## config.mk

```make
export PLATFORM = asap7
export DESIGN_NAME = uart_rx_sipo
export DESIGN_NICKNAME = d
export VERILOG_FILES = /design/src/rtl/uart_rx_sipo.sv
export SDC_FILE = /design/constraint.sdc
export NUM_CORES = 1
export LEC_CHECK = 0
export BUFFER_PORTS_ARGS = -buffer_cell BUFx4_ASAP7_75t_R
export CORE_MARGIN = 1
export CORE_UTILIZATION = 59
export CORNER = BC
export DETAILED_ROUTE_END_ITERATION = 7
export PLACE_DENSITY = 0.85
export SLEW_MARGIN = 40
export SYNTH_ARGS = -nofsm -noshare
export SYNTH_HDL_FRONTEND = slang
export SYNTH_SLANG_ARGS = --single-unit
```

## constraint.sdc

```tcl
# times in ps, capacitances in fF
create_clock -name clk -period 280 [get_ports clk]
set_clock_uncertainty 15 [all_clocks]
set_input_delay 84 -clock clk [delete_from_list [all_inputs] [get_ports clk]]
set_output_delay 84 -clock clk [all_outputs]
set_load 2 [all_outputs]
```

## src/rtl/uart_rx_sipo.sv

```systemverilog
`default_nettype none
// ============================================================================
// Module   : uart_rx_sipo
// Purpose  : UART receive serial-in/parallel-out stage. Oversamples the
//            serial line and recovers frames made of a start bit (0),
//            DATA_BITS data bits (LSB first), an optional even-parity bit,
//            and one stop bit (1). The recovered byte is offered on a
//            valid/ready handshake. Framing, parity and overrun errors are
//            reported as one-clk pulses.
// Revision : 1.0 - initial release
// ----------------------------------------------------------------------------
// Parameters
//   OVERSAMPLE  baud_tick pulses per bit period (even, >= 4)
//   DATA_BITS   data bits per frame (5..8)
// Build option
//   UART_RX_PARITY_EN  when defined, a parity bit follows the data bits and
//                      the PARITY state is compiled in; otherwise parity_err
//                      is tied low.
// Ports
//   clk          system clock
//   rst          asynchronous, active-low reset
//   baud_tick    one-clk strobe at OVERSAMPLE x baud rate
//   rx_in        asynchronous serial line, idle high
//   data_out     received byte, stable while data_valid is high
//   data_valid   data_out holds an unconsumed byte
//   data_ready   consumer accepts data_out when data_valid is also high
//   frame_err    one-clk pulse: stop bit sampled low
//   parity_err   one-clk pulse: parity mismatch
//   overrun_err  one-clk pulse: good frame dropped, previous byte unconsumed
//   busy         high whenever the receiver is not idle
// ============================================================================
module uart_rx_sipo #(
    parameter int OVERSAMPLE = 16,
    parameter int DATA_BITS  = 8
) (
    input  logic                 clk,
    input  logic                 rst,
    input  logic                 baud_tick,
    input  logic                 rx_in,
    output logic [DATA_BITS-1:0] data_out,
    output logic                 data_valid,
    input  logic                 data_ready,
    output logic                 frame_err,
    output logic                 parity_err,
    output logic                 overrun_err,
    output logic                 busy
);

    localparam int TW = $clog2(OVERSAMPLE);
    localparam int BW = $clog2(DATA_BITS);

    localparam logic [TW-1:0] HALF_TICK = TW'(OVERSAMPLE / 2 - 1);
    localparam logic [TW-1:0] FULL_TICK = TW'(OVERSAMPLE - 1);
    localparam logic [BW-1:0] LAST_BIT  = BW'(DATA_BITS - 1);

    typedef enum logic [2:0] {
        IDLE   = 3'd0,
        START  = 3'd1,
        DATA   = 3'd2,
`ifdef UART_RX_PARITY_EN
        PARITY = 3'd3,
`endif
        STOP   = 3'd4,
        BREAK  = 3'd5
    } state_t;

    state_t                 state, state_n;
    logic [TW-1:0]          tick_cnt, tick_n;
    logic [BW-1:0]          bit_cnt, bit_n;
    logic [DATA_BITS-1:0]   shreg, shreg_n;
    logic [DATA_BITS-1:0]   data_out_n;
    logic                   data_valid_n;
    logic                   frame_err_n;
    logic                   overrun_err_n;
    logic                   frame_good;
    logic                   sync1;
    logic                   rxs;
    logic                   at_half;
    logic                   at_centre;

`ifdef UART_RX_PARITY_EN
    logic                   par_bad, par_bad_n;
    logic                   parity_err_n;
`endif

    // ------------------------------------------------------------------
    // Two-flop synchronizer; resets to the idle (high) line level so a
    // reset never looks like a start bit.
    // ------------------------------------------------------------------
    always_ff @(posedge clk or negedge rst) begin
        if (!rst) begin
            sync1 <= 1'b1;
            rxs   <= 1'b1;
        end else begin
            sync1 <= rx_in;
            rxs   <= sync1;
        end
    end

    // START samples half a bit in so every later sample lands mid-bit.
    assign at_half   = baud_tick && (tick_cnt == HALF_TICK);
    assign at_centre = baud_tick && (tick_cnt == FULL_TICK);

    // ------------------------------------------------------------------
    // Next-state, datapath and handshake logic
    // ------------------------------------------------------------------
    always_comb begin
        state_n       = state;
        tick_n        = tick_cnt;
        bit_n         = bit_cnt;
        shreg_n       = shreg;
        frame_good    = 1'b0;
        frame_err_n   = 1'b0;
        overrun_err_n = 1'b0;
        data_out_n    = data_out;
        data_valid_n  = data_valid;
`ifdef UART_RX_PARITY_EN
        par_bad_n     = par_bad;
        parity_err_n  = 1'b0;
`endif

        case (state)
            IDLE: begin
                if (!rxs) begin
                    state_n = START;
                    tick_n  = '0;
                end
            end

            START: begin
                if (at_half) begin
                    if (rxs) begin
                        // Line went back high before mid-start: a glitch.
                        state_n = IDLE;
                    end else begin
                        state_n = DATA;
                        tick_n  = '0;
                        bit_n   = '0;
`ifdef UART_RX_PARITY_EN
                        par_bad_n = 1'b0;
`endif
                    end
                end else if (baud_tick) begin
                    tick_n = tick_cnt + 1'b1;
                end
            end

            DATA: begin
                if (at_centre) begin
                    // LSB arrives first, so shift right and enter at MSB.
                    shreg_n = {rxs, shreg[DATA_BITS-1:1]};
                    tick_n  = '0;
                    if (bit_cnt == LAST_BIT) begin
`ifdef UART_RX_PARITY_EN
                        state_n = PARITY;
`else
                        state_n = STOP;
`endif
                    end else begin
                        bit_n = bit_cnt + 1'b1;
                    end
                end else if (baud_tick) begin
                    tick_n = tick_cnt + 1'b1;
                end
            end

`ifdef UART_RX_PARITY_EN
            PARITY: begin
                if (at_centre) begin
                    // Even parity: data bits plus parity bit XOR to zero.
                    par_bad_n = ^{shreg, rxs};
                    tick_n    = '0;
                    state_n   = STOP;
                end else if (baud_tick) begin
                    tick_n = tick_cnt + 1'b1;
                end
            end
`endif

            STOP: begin
                if (at_centre) begin
                    tick_n = '0;
                    if (!rxs) begin
                        frame_err_n = 1'b1;
                        state_n     = BREAK;
`ifdef UART_RX_PARITY_EN
                    end else if (par_bad) begin
                        parity_err_n = 1'b1;
                        state_n      = IDLE;
`endif
                    end else begin
                        frame_good = 1'b1;
                        state_n    = IDLE;
                    end
                end else if (baud_tick) begin
                    tick_n = tick_cnt + 1'b1;
                end
            end

            BREAK: begin
                // Hold off until the line is released so a long low
                // level is not taken as a new start bit.
                if (rxs) begin
                    state_n = IDLE;
                end
            end

            default: begin
                state_n = IDLE;
            end
        endcase

        // A consume on the same edge as a good frame frees the buffer, so
        // the new byte loads without an overrun.
        if (frame_good) begin
            if (!data_valid || data_ready) begin
                data_out_n   = shreg;
                data_valid_n = 1'b1;
            end else begin
                overrun_err_n = 1'b1;
            end
        end else if (data_valid && data_ready) begin
            data_valid_n = 1'b0;
        end
    end

    // ------------------------------------------------------------------
    // State and datapath registers
    // ------------------------------------------------------------------
    always_ff @(posedge clk or negedge rst) begin
        if (!rst) begin
            state       <= IDLE;
            tick_cnt    <= '0;
            bit_cnt     <= '0;
            shreg       <= '0;
            data_out    <= '0;
            data_valid  <= 1'b0;
            frame_err   <= 1'b0;
            overrun_err <= 1'b0;
        end else begin
            state       <= state_n;
            tick_cnt    <= tick_n;
            bit_cnt     <= bit_n;
            shreg       <= shreg_n;
            data_out    <= data_out_n;
            data_valid  <= data_valid_n;
            frame_err   <= frame_err_n;
            overrun_err <= overrun_err_n;
        end
    end

`ifdef UART_RX_PARITY_EN
    always_ff @(posedge clk or negedge rst) begin
        if (!rst) begin
            par_bad    <= 1'b0;
            parity_err <= 1'b0;
        end else begin
            par_bad    <= par_bad_n;
            parity_err <= parity_err_n;
        end
    end
`else
    assign parity_err = 1'b0;
`endif

    assign busy = (state != IDLE);

endmodule
`default_nettype wire

```

## Yosys cells after proc, flatten, opt, wreduce, memory -nomap -nowiden

Cells that the tools add are included.

| storage, ports and cells | value |
|---|---|
| output and inout bits | 13 |
| register bits after elaboration | 31 |

| cells by class | value |
|---|---|
| eq/ne operators | 16 |
| muxes and demuxes | 30 |
| reductions and logical operators | 16 |
| add/sub/neg operators | 2 |

Operators with widths:

| cell | count |
|---|---|
| two-way mux 3 bit | 11 |
| two-way mux 4 bit | 4 |
| inequality test 2 bit, second input constant | 8 |
| case mux 3 bit (5 select lines) | 1 |
| case mux 4 bit (3 select lines) | 1 |
| two-way mux 1 bit | 11 |
| equality test 3 bit, second input constant | 3 |
| case mux 3 bit (2 select lines) | 1 |
| AND reduction 2 bit | 3 |
| AND reduction 6 bit | 1 |
| nonzero test 3 bit | 2 |
| AND reduction 5 bit | 1 |
| adder 4 x 1 -> 4 bit, second input constant | 1 |
| equality test 4 x 3 -> 1 bit, second input constant | 1 |
| equality test 4 bit, second input constant | 1 |
| nonzero test 2 bit | 2 |
| adder 3 x 1 -> 3 bit, second input constant | 1 |
| equality test 3 x 1 -> 1 bit, second input constant | 1 |
| equality test 3 x 2 -> 1 bit, second input constant | 1 |
| logical AND 1 bit | 3 |
| zero test 3 bit | 1 |
| two-way mux 2 bit | 1 |
| inequality test 2 x 1 -> 1 bit, second input constant | 1 |
| OR reduction 2 bit | 1 |
| 2 further kinds | 2 |

## Longest topological paths before layout

Gate-level depths: netlist of the first run.

| depth | value |
|---|---|
| word-level depth | 6 |
| gate-level depth with buffers | 7 |
| gate-level depth less buffers | 5 |

## Least setup slack after synthesis of the first run

Ideal clock, no wire load.

| timing | value |
|---|---|
| kind | input port to flip-flop |
| from | in baud_tick |
| to | reg data_out[0] |
| stages on the path | 6 |
| setup time | 15.4 ps |
| path slack | 38.2 ps |
| arrival time | 211.3 ps |
| path through | INVx4 > OR5x1 > BUFx6f > OR5x2 > AND2x2 > AOI21x1 |

| between the ends | value |
|---|---|
| word-level cells in the longest chain between the ends | 4 |

RTL lines:

| what | line | RTL |
|---|---|---|
| start, declared | 38 | `input logic baud_tick,` |
| logical AND 1 bit | 102 | `assign at_centre = baud_tick && (tick_cnt == FULL_TICK);` |
| two-way mux 1 bit | 181 | `if (at_centre) begin` |
| two-way mux 1 bit | 122 | `case (state)` |
| AND reduction 2 bit (no source line) | -- |  |
| end signal, assigned | 245 | `data_out <= data_out_n;` |
| end, declared | 40 | `output logic [DATA_BITS-1:0] data_out,` |

No other way between the ends.
A chain may end at the register's enable or synchronous reset.

## Worst setup path in the final report of the first run

| timing | value |
|---|---|
| from | reg state[2] |
| to | out busy |

| between the ends | value |
|---|---|
| word-level cells in the longest chain between the ends | 1 |

RTL lines:

| what | line | RTL |
|---|---|---|
| start, declared | 67 | `state_t state, state_n;` |
| start signal, assigned | 241 | `state <= state_n;` |
| nonzero test 3 bit | 266 | `assign busy = (state != IDLE);` |
| end, declared | 46 | `output logic busy` |

No other way between the ends.

==> results of run 1 <==
[cells by family (layout without fill, tap and decap cells)]
kind of cell	after synthesis	after routing	share of synthesized area, %
flops	31	31	46.6
buf+inv	34	53	7.57
xor+xnor	1	1	0.636
other cells	2	32	0.347
compound gates	44	44	19.7
simple gates	66	66	25.2
[sequential cells by signal (all words and copies together) (netlist names)]
signal       count
data_out         8
shreg            8
tick_cnt         4
bit_cnt          3
state            3
data_valid       1
frame_err        1
overrun_err      1
rxs              1
sync1            1
[stage by stage]
step / worst slack [ps] / instances / power (W) / utilization, % / area [µm²]
final: 28.4 / 273 / 0.000553 / 74.2 / 29.9
after global placement: 18.5 / 265 / 0.000441 / 72.4 / 29.1
after floorplan: 38.2 / 208 / 0.000418 / - / 26.5
after CTS: 27.5 / 273 / 0.000553 / 74.2 / 29.9
after global routing: 22.2 / 273 / 0.000571 / 74.2 / 29.9
after detailed placement: 16.3 / 265 / 0.000445 / 72.4 / 29.1
[cell usage after synthesis, types with 3 or more instances]
master	instances
AOI21x1	19
BUFx2	8
AO21x1	8
AND2x2	16
AND4x1	4
OR3x1	5
OA22x2	3
OAI21x1	3
DFFASRHQNx1	31
NAND2x1	10
INVx1	23
OR4x2	4
OR2x2	4
NOR2x1	10
OA21x2	6
[routing by layer]
layer	GRT usage [%]	up-vias	wire (µm)
M7	0	-	0
M6	0	0	0
M5	2.23	0	10
M4	3.19	13	36
M3	14.4	89	193
M2	17.0	932	148
M1	-	658	-
[critical path, delay by kind of cell (launching register included)]
family / cells / cell delay, ps
buf+inv: 1 / 20
flops: 1 / 47
simple gates: 2 / 49
[how the worst max path moves through the flow]
stage | from | end | slack (ps)
global placement | baud_tick | overrun_err$_DFF_PN0_ | 18
detailed placement | baud_tick | overrun_err$_DFF_PN0_ | 16
finish | state[2]$_DFFE_PN0P_ | busy | 28
floorplan | baud_tick | data_out[0]$_DFFE_PN0P_ | 38
CTS | state[2]$_DFFE_PN0P_ | busy | 27
global route | state[2]$_DFFE_PN0P_ | busy | 22
[power groups by stage]
stage	combinational, W	clock, W	sequential [W]
2_1_floorplan	0.000230	0	0.000188
4_1_cts	0.000255	0.000112	0.000186
3_3_place_gp	0.000252	0	0.000189
5_1_grt	0.000267	0.000117	0.000187
6_report	0.000256	0.000111	0.000186
3_5_place_dp	0.000255	0	0.000190
[final cells by class]
class	count	share of cell area, %
Clock buffer	8	2.49
Inverter	24	3.66
Multi-Input combinational cell	111	38.4
Sequential cell	31	39.3
Tap cell	46	4.49
Tie cell	32	4.69
Timing Repair Buffer	21	6.93
[cell usage in the layout, fill, tap and decap left out, types with 3 or more instances in the layout]
cell type and instances:
OA21x2 6, AND2x2 16, DFFASRHQNx1 31, OR4x2 4
AO21x1 8, BUFx2 7, NAND2x1 10, NOR2x1 10
OR3x1 5, OR2x2 4, BUFx3 5, AOI21x1 19
INVx1 23, OA22x2 3, AND4x1 4, OAI21x1 3
TIEHIx1 31, BUFx4 16
==> impl_metrics.csv, run 1 <==
group,metric,value,unit
synth,ys_ff_latch,31,
worst_setup_path,r2r_cells,5,
power_and_ir_drop,switching_power,0.000221,W
timing,finalCritPeriodShare,89.8,%
final_layout,final_nets,231,
power_and_ir_drop,leakage,17.1,nW
worst_setup_path,end_kind,"output pin",
synth,seq_area_frac_synth,46.6,%
worst_setup_path,cpPeakStageDelay,47,ps
cts,clk_pin_slew,20,ps
global_routing,grt_pass1_vias,1541,
hold_path,hold_depth,1,
cts,cts_hold_buf,0,
drt,wire_per_inst,1.42,µm
power_and_ir_drop,internal_power,0.000332,W
hold_path,hp-class,"reg2reg",
drt,drc,0,
timing,setup_violations,0,
worst_setup_path,crit_fanout,6,
drt,vias_per_cell,6.20,
cts,cts_resized,0,
placement,dpl.hpwl,302,µm
synth,yosys.area.top_type,"DFFASRHQNx1",
power_and_ir_drop,comb_power_share,46.4,%
global_routing,grt_use_total,7.48,%
cts,cts_buffers,5,
timing,relSlewSlack,79.9,%
hold_path,hp-start,"sync1$_DFF_PN1_",
timing,hold_viol_final,0,
timing,setup_tns,0,ps
synth,ys_top_cells_by_area,"DFFASRHQNx1, AOI21x1, AND2x2, INVx1, NAND2x1",
cts,cts_setup_buffers,0,
synth,ys_warn_count,1,
timing,hold_ws,16.2,ps
synth,synthCells,178,
worst_setup_path,reg2reg_slack,65,ps
floorplanning,core_area,40.2,µm²
final_layout,drive_gt1_share,31.3,%
timing,fin_crit,252,ps
power_and_ir_drop,switching_share,39.9,%
final_layout,diodes,0,
cts,cts_buffer_depth,2,
final_layout,area_growth_syn_to_layout,18.4,%
run,maxCapViolations,0,
power_and_ir_drop,ir_drop,0.00765,V
power_and_ir_drop,powerDensity,18500,nW/µm²
global_routing,grt_max_degree,32,
cts,cts_max_level,2,
worst_setup_path,worst_ep_arrival_time,153,ps
drt,drtPass1Iterations,2,
cts,cts_tree,"built",
worst_setup_path,path_class,"reg2out",
global_routing,grt-ovfl-total,0,
run_status,outcome,"completed",
synth,syn_area_per_cell,0.142,µm²
synth,synth.distinct_cells,34,
worst_setup_path,cp-start-kind,"flip-flop",
power_and_ir_drop,power_frac_clock,20.0,%
floorplanning,die_w,8.54,µm
floorplanning,die_h,8.54,µm
final_layout,multiInputGateArea,11.5,µm²
worst_setup_path,r2r-end,"overrun_err$_DFF_PN0_",
cts,clock_latency,37,ps
cts,clockRootBuffer,"BUFx2",
synth,synth-main-ff-cell,"DFFASRHQNx1",
hold_path,hold_end,"rxs$_DFF_PN1_",
floorplanning,rows,23,
floorplanning,start_util,62.7,%
timing,drv_slew,0,
drt,via_count,1692,
worst_setup_path,critPathSlowestCell,"DFFASRHQNx1",
cts,cts_sinks,31,
worst_setup_path,worstPathRequired,181,ps
power_and_ir_drop,power_frac_seq,33.6,%
synth,ys_async_sr_fraction,100,%
placement,place_congestion,0.498,
synth,synth_top_area_share,46.6,%
final_layout,n_fill_cell,212,
global_routing,grt_pass1_wl,677,µm
worst_setup_path,r2r-start,"tick_cnt[0]$_DFFE_PN0P_",
floorplanning,dieArea,72.9,µm²
floorplanning,io_pins,18,
timing,rsz0062_at_grt,"no",
synth,syn_area,25.2,µm²
worst_setup_path,worstPathCellList,"NAND2x1, OR2x2, BUFx4",
placement,place.port_buffers,16,
drt,final_antenna_net_count,0,
drt,drtIter0Drc,37,
drt,routed_wl,388,µm
timing,worst_slew_pin_slew,64.3,ps
timing,fmax,3.98,GHz
final_layout,regArea,11.8,µm²
(Power assumes the default switching activity.)
==> run 2: changes to the inputs <==
- clock period: 280 -> 240 ps (I/O delays scaled with it)
==> run 2 against run 1 <==
Net effect: wire length is 15% higher; global-route usage is 1.2 points higher; combinational power is 24% higher; non-clock buffer count is 9 higher; critical path depth stayed put; count of clock-buffer cells in the layout is 2 lower; total power is 16% higher; cell area is 2.5% higher; sequential power is 17% higher.
==> impl_metrics.csv, run 2 (synthesis gave the netlist of run 1 again) <==
group,metric,value,unit
worst_setup_path,worstPathCellList,"INVx2, OR2x2, BUFx4",
worst_setup_path,critPathSlowestCell,"DFFASRHQNx1",
cts,cts_tree,"built",
floorplanning,rows,23,
global_routing,grt_max_degree,32,
final_layout,diodes,0,
power_and_ir_drop,leakage,18.3,nW
timing,drv_slew,0,
drt,drtPass1Iterations,2,
floorplanning,dieArea,72.9,µm²
power_and_ir_drop,powerDensity,21000,nW/µm²
worst_setup_path,cpPeakStageDelay,48,ps
drt,routed_wl,446,µm
cts,clock_latency,38,ps
global_routing,grt_use_total,8.66,%
timing,hold_viol_final,0,
drt,via_count,1753,
drt,vias_per_cell,6.22,
timing,relSlewSlack,80.7,%
final_layout,n_fill_cell,209,
cts,cts_max_level,2,
placement,dpl.hpwl,342,µm
global_routing,grt-ovfl-total,0,
final_layout,final_area,30.6,µm²
final_layout,final_nets,240,
worst_setup_path,end_kind,"output pin",
cts,clockRootBuffer,"BUFx2",
power_and_ir_drop,total_power,0.000642,W
cts,clk_pin_slew,22,ps
placement,dp_slack,-5.26,ps
timing,fin_crit,232,ps
floorplanning,io_pins,18,
final_layout,reg.largest.list,"data_out (8), shreg (8), tick_cnt (4)",
cts,cts_sinks,31,
floorplanning,die_w,8.54,µm
drt,wire_per_inst,1.58,µm
worst_setup_path,crit_fanout,6,
worst_setup_path,path_class,"reg2out",
run,maxCapViolations,0,
drt,drc,0,
global_routing,grt_pass1_vias,1673,
worst_setup_path,cp-start-kind,"flip-flop",
power_and_ir_drop,ir_drop,0.00908,V
final_layout,regArea,11.8,µm²
cts,cts_buffer_depth,2,
final_layout,multiInputGateArea,11.5,µm²
final_layout,area_growth_syn_to_layout,21.4,%
worst_setup_path,worstPathRequired,153,ps
drt,final_antenna_net_count,0,
timing,worst_slew_pin_slew,61.8,ps
timing,postLayoutSetupSlackWorst,8.39,ps
cts,cts_buffers,5,
timing,rsz0062_at_grt,"no",
placement,dpl_cell_area,29.9,µm²
global_routing,grt_pass1_wl,757,µm
timing,setup_violations,0,
final_layout,mostFrequentLayoutCells,"DFFASRHQNx1, TIEHIx1, INVx1, AOI21x1",
placement,place_congestion,0.505,
final_layout,drive_gt1_share,34.3,%
drt,drtIter0Drc,47,
floorplanning,start_util,62.7,%
timing,finalCritPeriodShare,96.5,%
run_status,outcome,"completed",
placement,place.port_buffers,16,
hold_path,hp-class,"reg2reg",
timing,fmax,4.32,GHz
floorplanning,core_area,40.2,µm²
floorplanning,die_h,8.54,µm
worst_setup_path,worst_ep_arrival_time,145,ps
==> run 2: power breakdown <==
part | internal (W) | leakage, nW | switching [W]
Combinational | 0.000138 | 14.2 | 0.000179
Clock | 0.0000377 | 0.359 | 0.0000701
Sequential | 0.000190 | 3.73 | 0.0000268
==> run 2: final timing paths <==
path / slack (ps) / endpoint / cells past startpoint / start
setup / recovery: 8 / busy / 3 / state[0]$_DFFE_PN0P_
hold reg to reg: 18 / rxs$_DFF_PN1_ / 1 / sync1$_DFF_PN1_
hold / removal: 18 / rxs$_DFF_PN1_ / 1 / sync1$_DFF_PN1_
min in group asynchronous: 25 / data_out[5]$_DFFE_PN0P_ / 1 / rst
max in group asynchronous: 148 / rxs$_DFF_PN1_ / 1 / rst
setup reg to reg: 28 / state[0]$_DFFE_PN0P_ / 6 / tick_cnt[0]$_DFFE_PN0P_
==> run 2: metrics by stage <==
stage	hold WS, ps	std cells	TNS, ps	util, %
final	18.3	282	0	76.1
after global routing	17.8	282	0	76.1
after CTS	18.7	282	0	76.1
after detailed placement	17.1	273	-38.7	74.4
after global placement	16.1	273	-16.3	74.4
after floorplan	15.8	208	0	-
==> run 2: timing repair <==
item / CTS / global route
pin swaps: 0 / 0
hold buffers: 0 / 0
gates resized for setup: 0 / 1
setup buffers: 1 / 0
endpoints found under the setup margin: 1 / 1
==> run 2: area by class of cell <==
| type | count | area share, % |
|---|---|---|
| flip-flops and latches | 31 | 38.4 |
| inverters | 24 | 3.62 |
| well taps | 46 | 4.38 |
| clock buffers | 6 | 1.43 |
| multi-input cells | 111 | 37.5 |
| clock inverters | 2 | 0.476 |
| tie cells | 32 | 4.57 |
| repair buffers | 30 | 9.71 |
==> run 2: routing by layer <==
layer / up-vias / wire, µm / GRT usage, %
M1: 676 / - / -
M2: 951 / 152 / 17.9
M3: 113 / 240 / 18.5
M4: 13 / 43 / 3.25
M5: 0 / 10 / 2.67
M6: 0 / 0 / 0
M7: - / 0 / 0
==> run 2: critical path, delay by kind of cell (launching register included) <==
kind / cells / cell delay [ps]
buf+inv: 2 / 35
flops: 1 / 48
simple gates: 1 / 22
==> run 3: changes to the inputs <==
- ABC_AREA: not set -> 1
- CORE_UTILIZATION: 59 -> 40
- PLACE_DENSITY: 0.85 -> 0.63
- SLEW_MARGIN: 40 -> not set
==> run 3 against run 2 <==
Net effect: core utilization is 26 points lower; clock power hardly changed; sequential cell count stayed put; maximum frequency is 0.84% lower; sequential power is 10% lower; non-clock buffer count is 4 lower; wire length is 4.7% lower; synthesized cell count is 12% higher; worst setup slack worse by 2.0 ps; combinational power is 24% higher; global-route usage is 3.4 points lower; highest routed layer unchanged; critical path type unchanged.
==> impl_metrics.csv, run 3 <==
group,metric,value,unit
run_status,outcome,"completed",
floorplanning,dieArea,107,µm²
synth,ys_ff_latch,31,
hold_path,hold_end,"rxs$_DFF_PN1_",
power_and_ir_drop,ir_drop,0.00474,V
synth,synthCells,199,
worst_setup_path,worstPathRequired,153,ps
final_layout,multiInputGateArea,13.5,µm²
worst_setup_path,end_kind,"output pin",
floorplanning,io_pins,18,
global_routing,grt-ovfl-total,0,
power_and_ir_drop,leakage,16.5,nW
final_layout,drive_gt1_share,28.5,%
drt,drtPass1Iterations,2,
final_layout,finish.utilization,49.8,%
synth,yosysMostFrequentCell,"INVx1",
timing,hold_viol_final,0,
global_routing,grt_pass1_vias,1624,
placement,dp_slack,7.51,ps
drt,vias_per_cell,5.47,
synth,syn_area_per_cell,0.140,µm²
synth,ys_top_cells_by_area,"DFFASRHQNx1, OAI21x1, NAND2x1, INVx1, NOR2x1",
drt,routed_wl,425,µm
timing,postLayoutSetupSlackWorst,6.44,ps
run,maxCapViolations,0,
final_layout,diodes,0,
placement,place_congestion,0.539,
timing,rsz0062_at_grt,"no",
timing,relSlewSlack,81.2,%
synth,ys_warn_count,1,
synth,synth-main-ff-cell,"DFFASRHQNx1",
hold_path,hp-class,"reg2reg",
final_layout,reg.largest.list,"data_out (8), shreg (8), tick_cnt (4)",
placement,dpl.hpwl,316,µm
cts,clock_latency,38,ps
final_layout,regArea,11.8,µm²
cts,cts_tree,"built",
global_routing,grt_pass1_wl,730,µm
worst_setup_path,r2r-start,"state[2]$_DFFE_PN0P_",
worst_setup_path,worst_ep_arrival_time,147,ps
global_routing,grt_max_degree,32,
final_layout,final_area,33.3,µm²
drt,drc,0,
timing,setup_tns,0,ps
final_layout,mostFrequentLayoutCells,"INVx1, DFFASRHQNx1, TIEHIx1, OAI21x1, NAND2x1",
drt,via_count,1728,
floorplanning,die_h,10.3,µm
timing,finalCritPeriodShare,97.3,%
worst_setup_path,crit_fanout,4,
placement,dpl_cell_area,32.3,µm²
cts,cts_buffer_depth,2,
hold_path,hp-start,"sync1$_DFF_PN1_",
final_layout,final_nets,260,
timing,drv_slew,0,
cts,clockRootBuffer,"BUFx2",
timing,fmax,4.28,GHz
drt,wire_per_inst,1.34,µm
synth,seq_area_frac_synth,42.2,%
synth,ys_async_sr_fraction,100,%
synth,synth.distinct_cells,27,
cts,cts_buffers,5,
synth,netlist_top_cells_count,"INVx1, DFFASRHQNx1, OAI21x1",
drt,final_antenna_net_count,0,
power_and_ir_drop,powerDensity,21000,nW/µm²
floorplanning,rows,30,
cts,cts_max_level,2,
synth,synth_top_area_share,42.2,%
floorplanning,die_w,10.3,µm
worst_setup_path,reg2reg_slack,23,ps
timing,setup_violations,0,
placement,place.port_buffers,16,
hold_path,hold_depth,1,
timing,fin_crit,234,ps
cts,cts_sinks,31,
floorplanning,start_util,41.6,%
power_and_ir_drop,total_power,0.000698,W
synth,syn_area,27.8,µm²
worst_setup_path,r2r_cells,8,
worst_setup_path,path_class,"reg2out",
timing,worst_slew_pin_slew,60.0,ps
drt,drtIter0Drc,28,
global_routing,grt_use_total,5.28,%
cts,clk_pin_slew,24,ps
worst_setup_path,cp-start-kind,"flip-flop",
synth,yosys.area.top_type,"DFFASRHQNx1",
final_layout,area_growth_syn_to_layout,19.6,%
floorplanning,core_area,66.9,µm²
worst_setup_path,r2r-end,"bit_cnt[1]$_DFFE_PN0P_",
final_layout,n_fill_cell,379,
run 3: logic make-up after synthesis:
| logic type | after synthesis | synth area share [%] |
|---|---|---|
| AND/OR/NAND/NOR | 68 | 26.2 |
| AO/OA/AOI/OAI | 50 | 19.9 |
| buffers and inverters | 44 | 9.11 |
| flip-flops | 31 | 42.2 |
| XOR/XNOR | 3 | 1.73 |
| other | 2 | 0.314 |
| adder cells (fa/ha/maj) | 1 | 0.471 |
run 3: critical path: stages, from the launching register on:
cell and delay [ps]:
DFFASRHQNx1 52, NAND2x2 17, NOR2x2 13, INVx2 7
BUFx4 18
run 3: how the worst max path moves through the flow:
stage	depth (start not counted)	to	slack, ps	start
final	4	busy	6	state[2]$_DFFE_PN0P_
after global routing	4	busy	0.2	state[2]$_DFFE_PN0P_
after CTS	4	busy	0.8	state[1]$_DFFE_PN0P_
after detailed placement	9	data_out[6]$_DFFE_PN0P_	8	baud_tick
after global placement	9	data_out[5]$_DFFE_PN0P_	10	baud_tick
after floorplan	8	data_out[1]$_DFFE_PN0P_	28	baud_tick
run 3: power by group:
part / internal (W) / switching, W
Sequential: 0.000171 / 0.0000235
Combinational: 0.000156 / 0.000238
Clock: 0.0000378 / 0.0000722
run 3: timing repair:
action	CTS	global route
hold buffers	0	0
setup buffers	4	0
gates resized for setup	0	2
endpoints found under the setup margin	1	1
pin swaps	1	1
run 3: metal layers:
metal	wire length (µm)	GRT usage, %
M4	24	2.13
M3	201	9.72
M5	14	2.18
M6	0	0
M7	0	0
M2	184	11.9
run 3: area by class of cell:
| class | instances | share of cell area (%) |
|---|---|---|
| Multi-Input combinational cell | 122 | 40.6 |
| Sequential cell | 31 | 35.3 |
| Timing Repair Buffer | 26 | 7.71 |
| Tap cell | 60 | 5.25 |
| Inverter | 37 | 5.21 |
| Tie cell | 32 | 4.20 |
| Clock buffer | 6 | 1.31 |
| Clock inverter | 2 | 0.438 |
run 3: stage by stage:
step           std cells  hold WS [ps]
3_3_place_gp         304          16.5
2_1_floorplan        229          15.8
5_1_grt              316          16.7
4_1_cts              316          15.1
3_5_place_dp         304          16.5
6_report             316          15.5
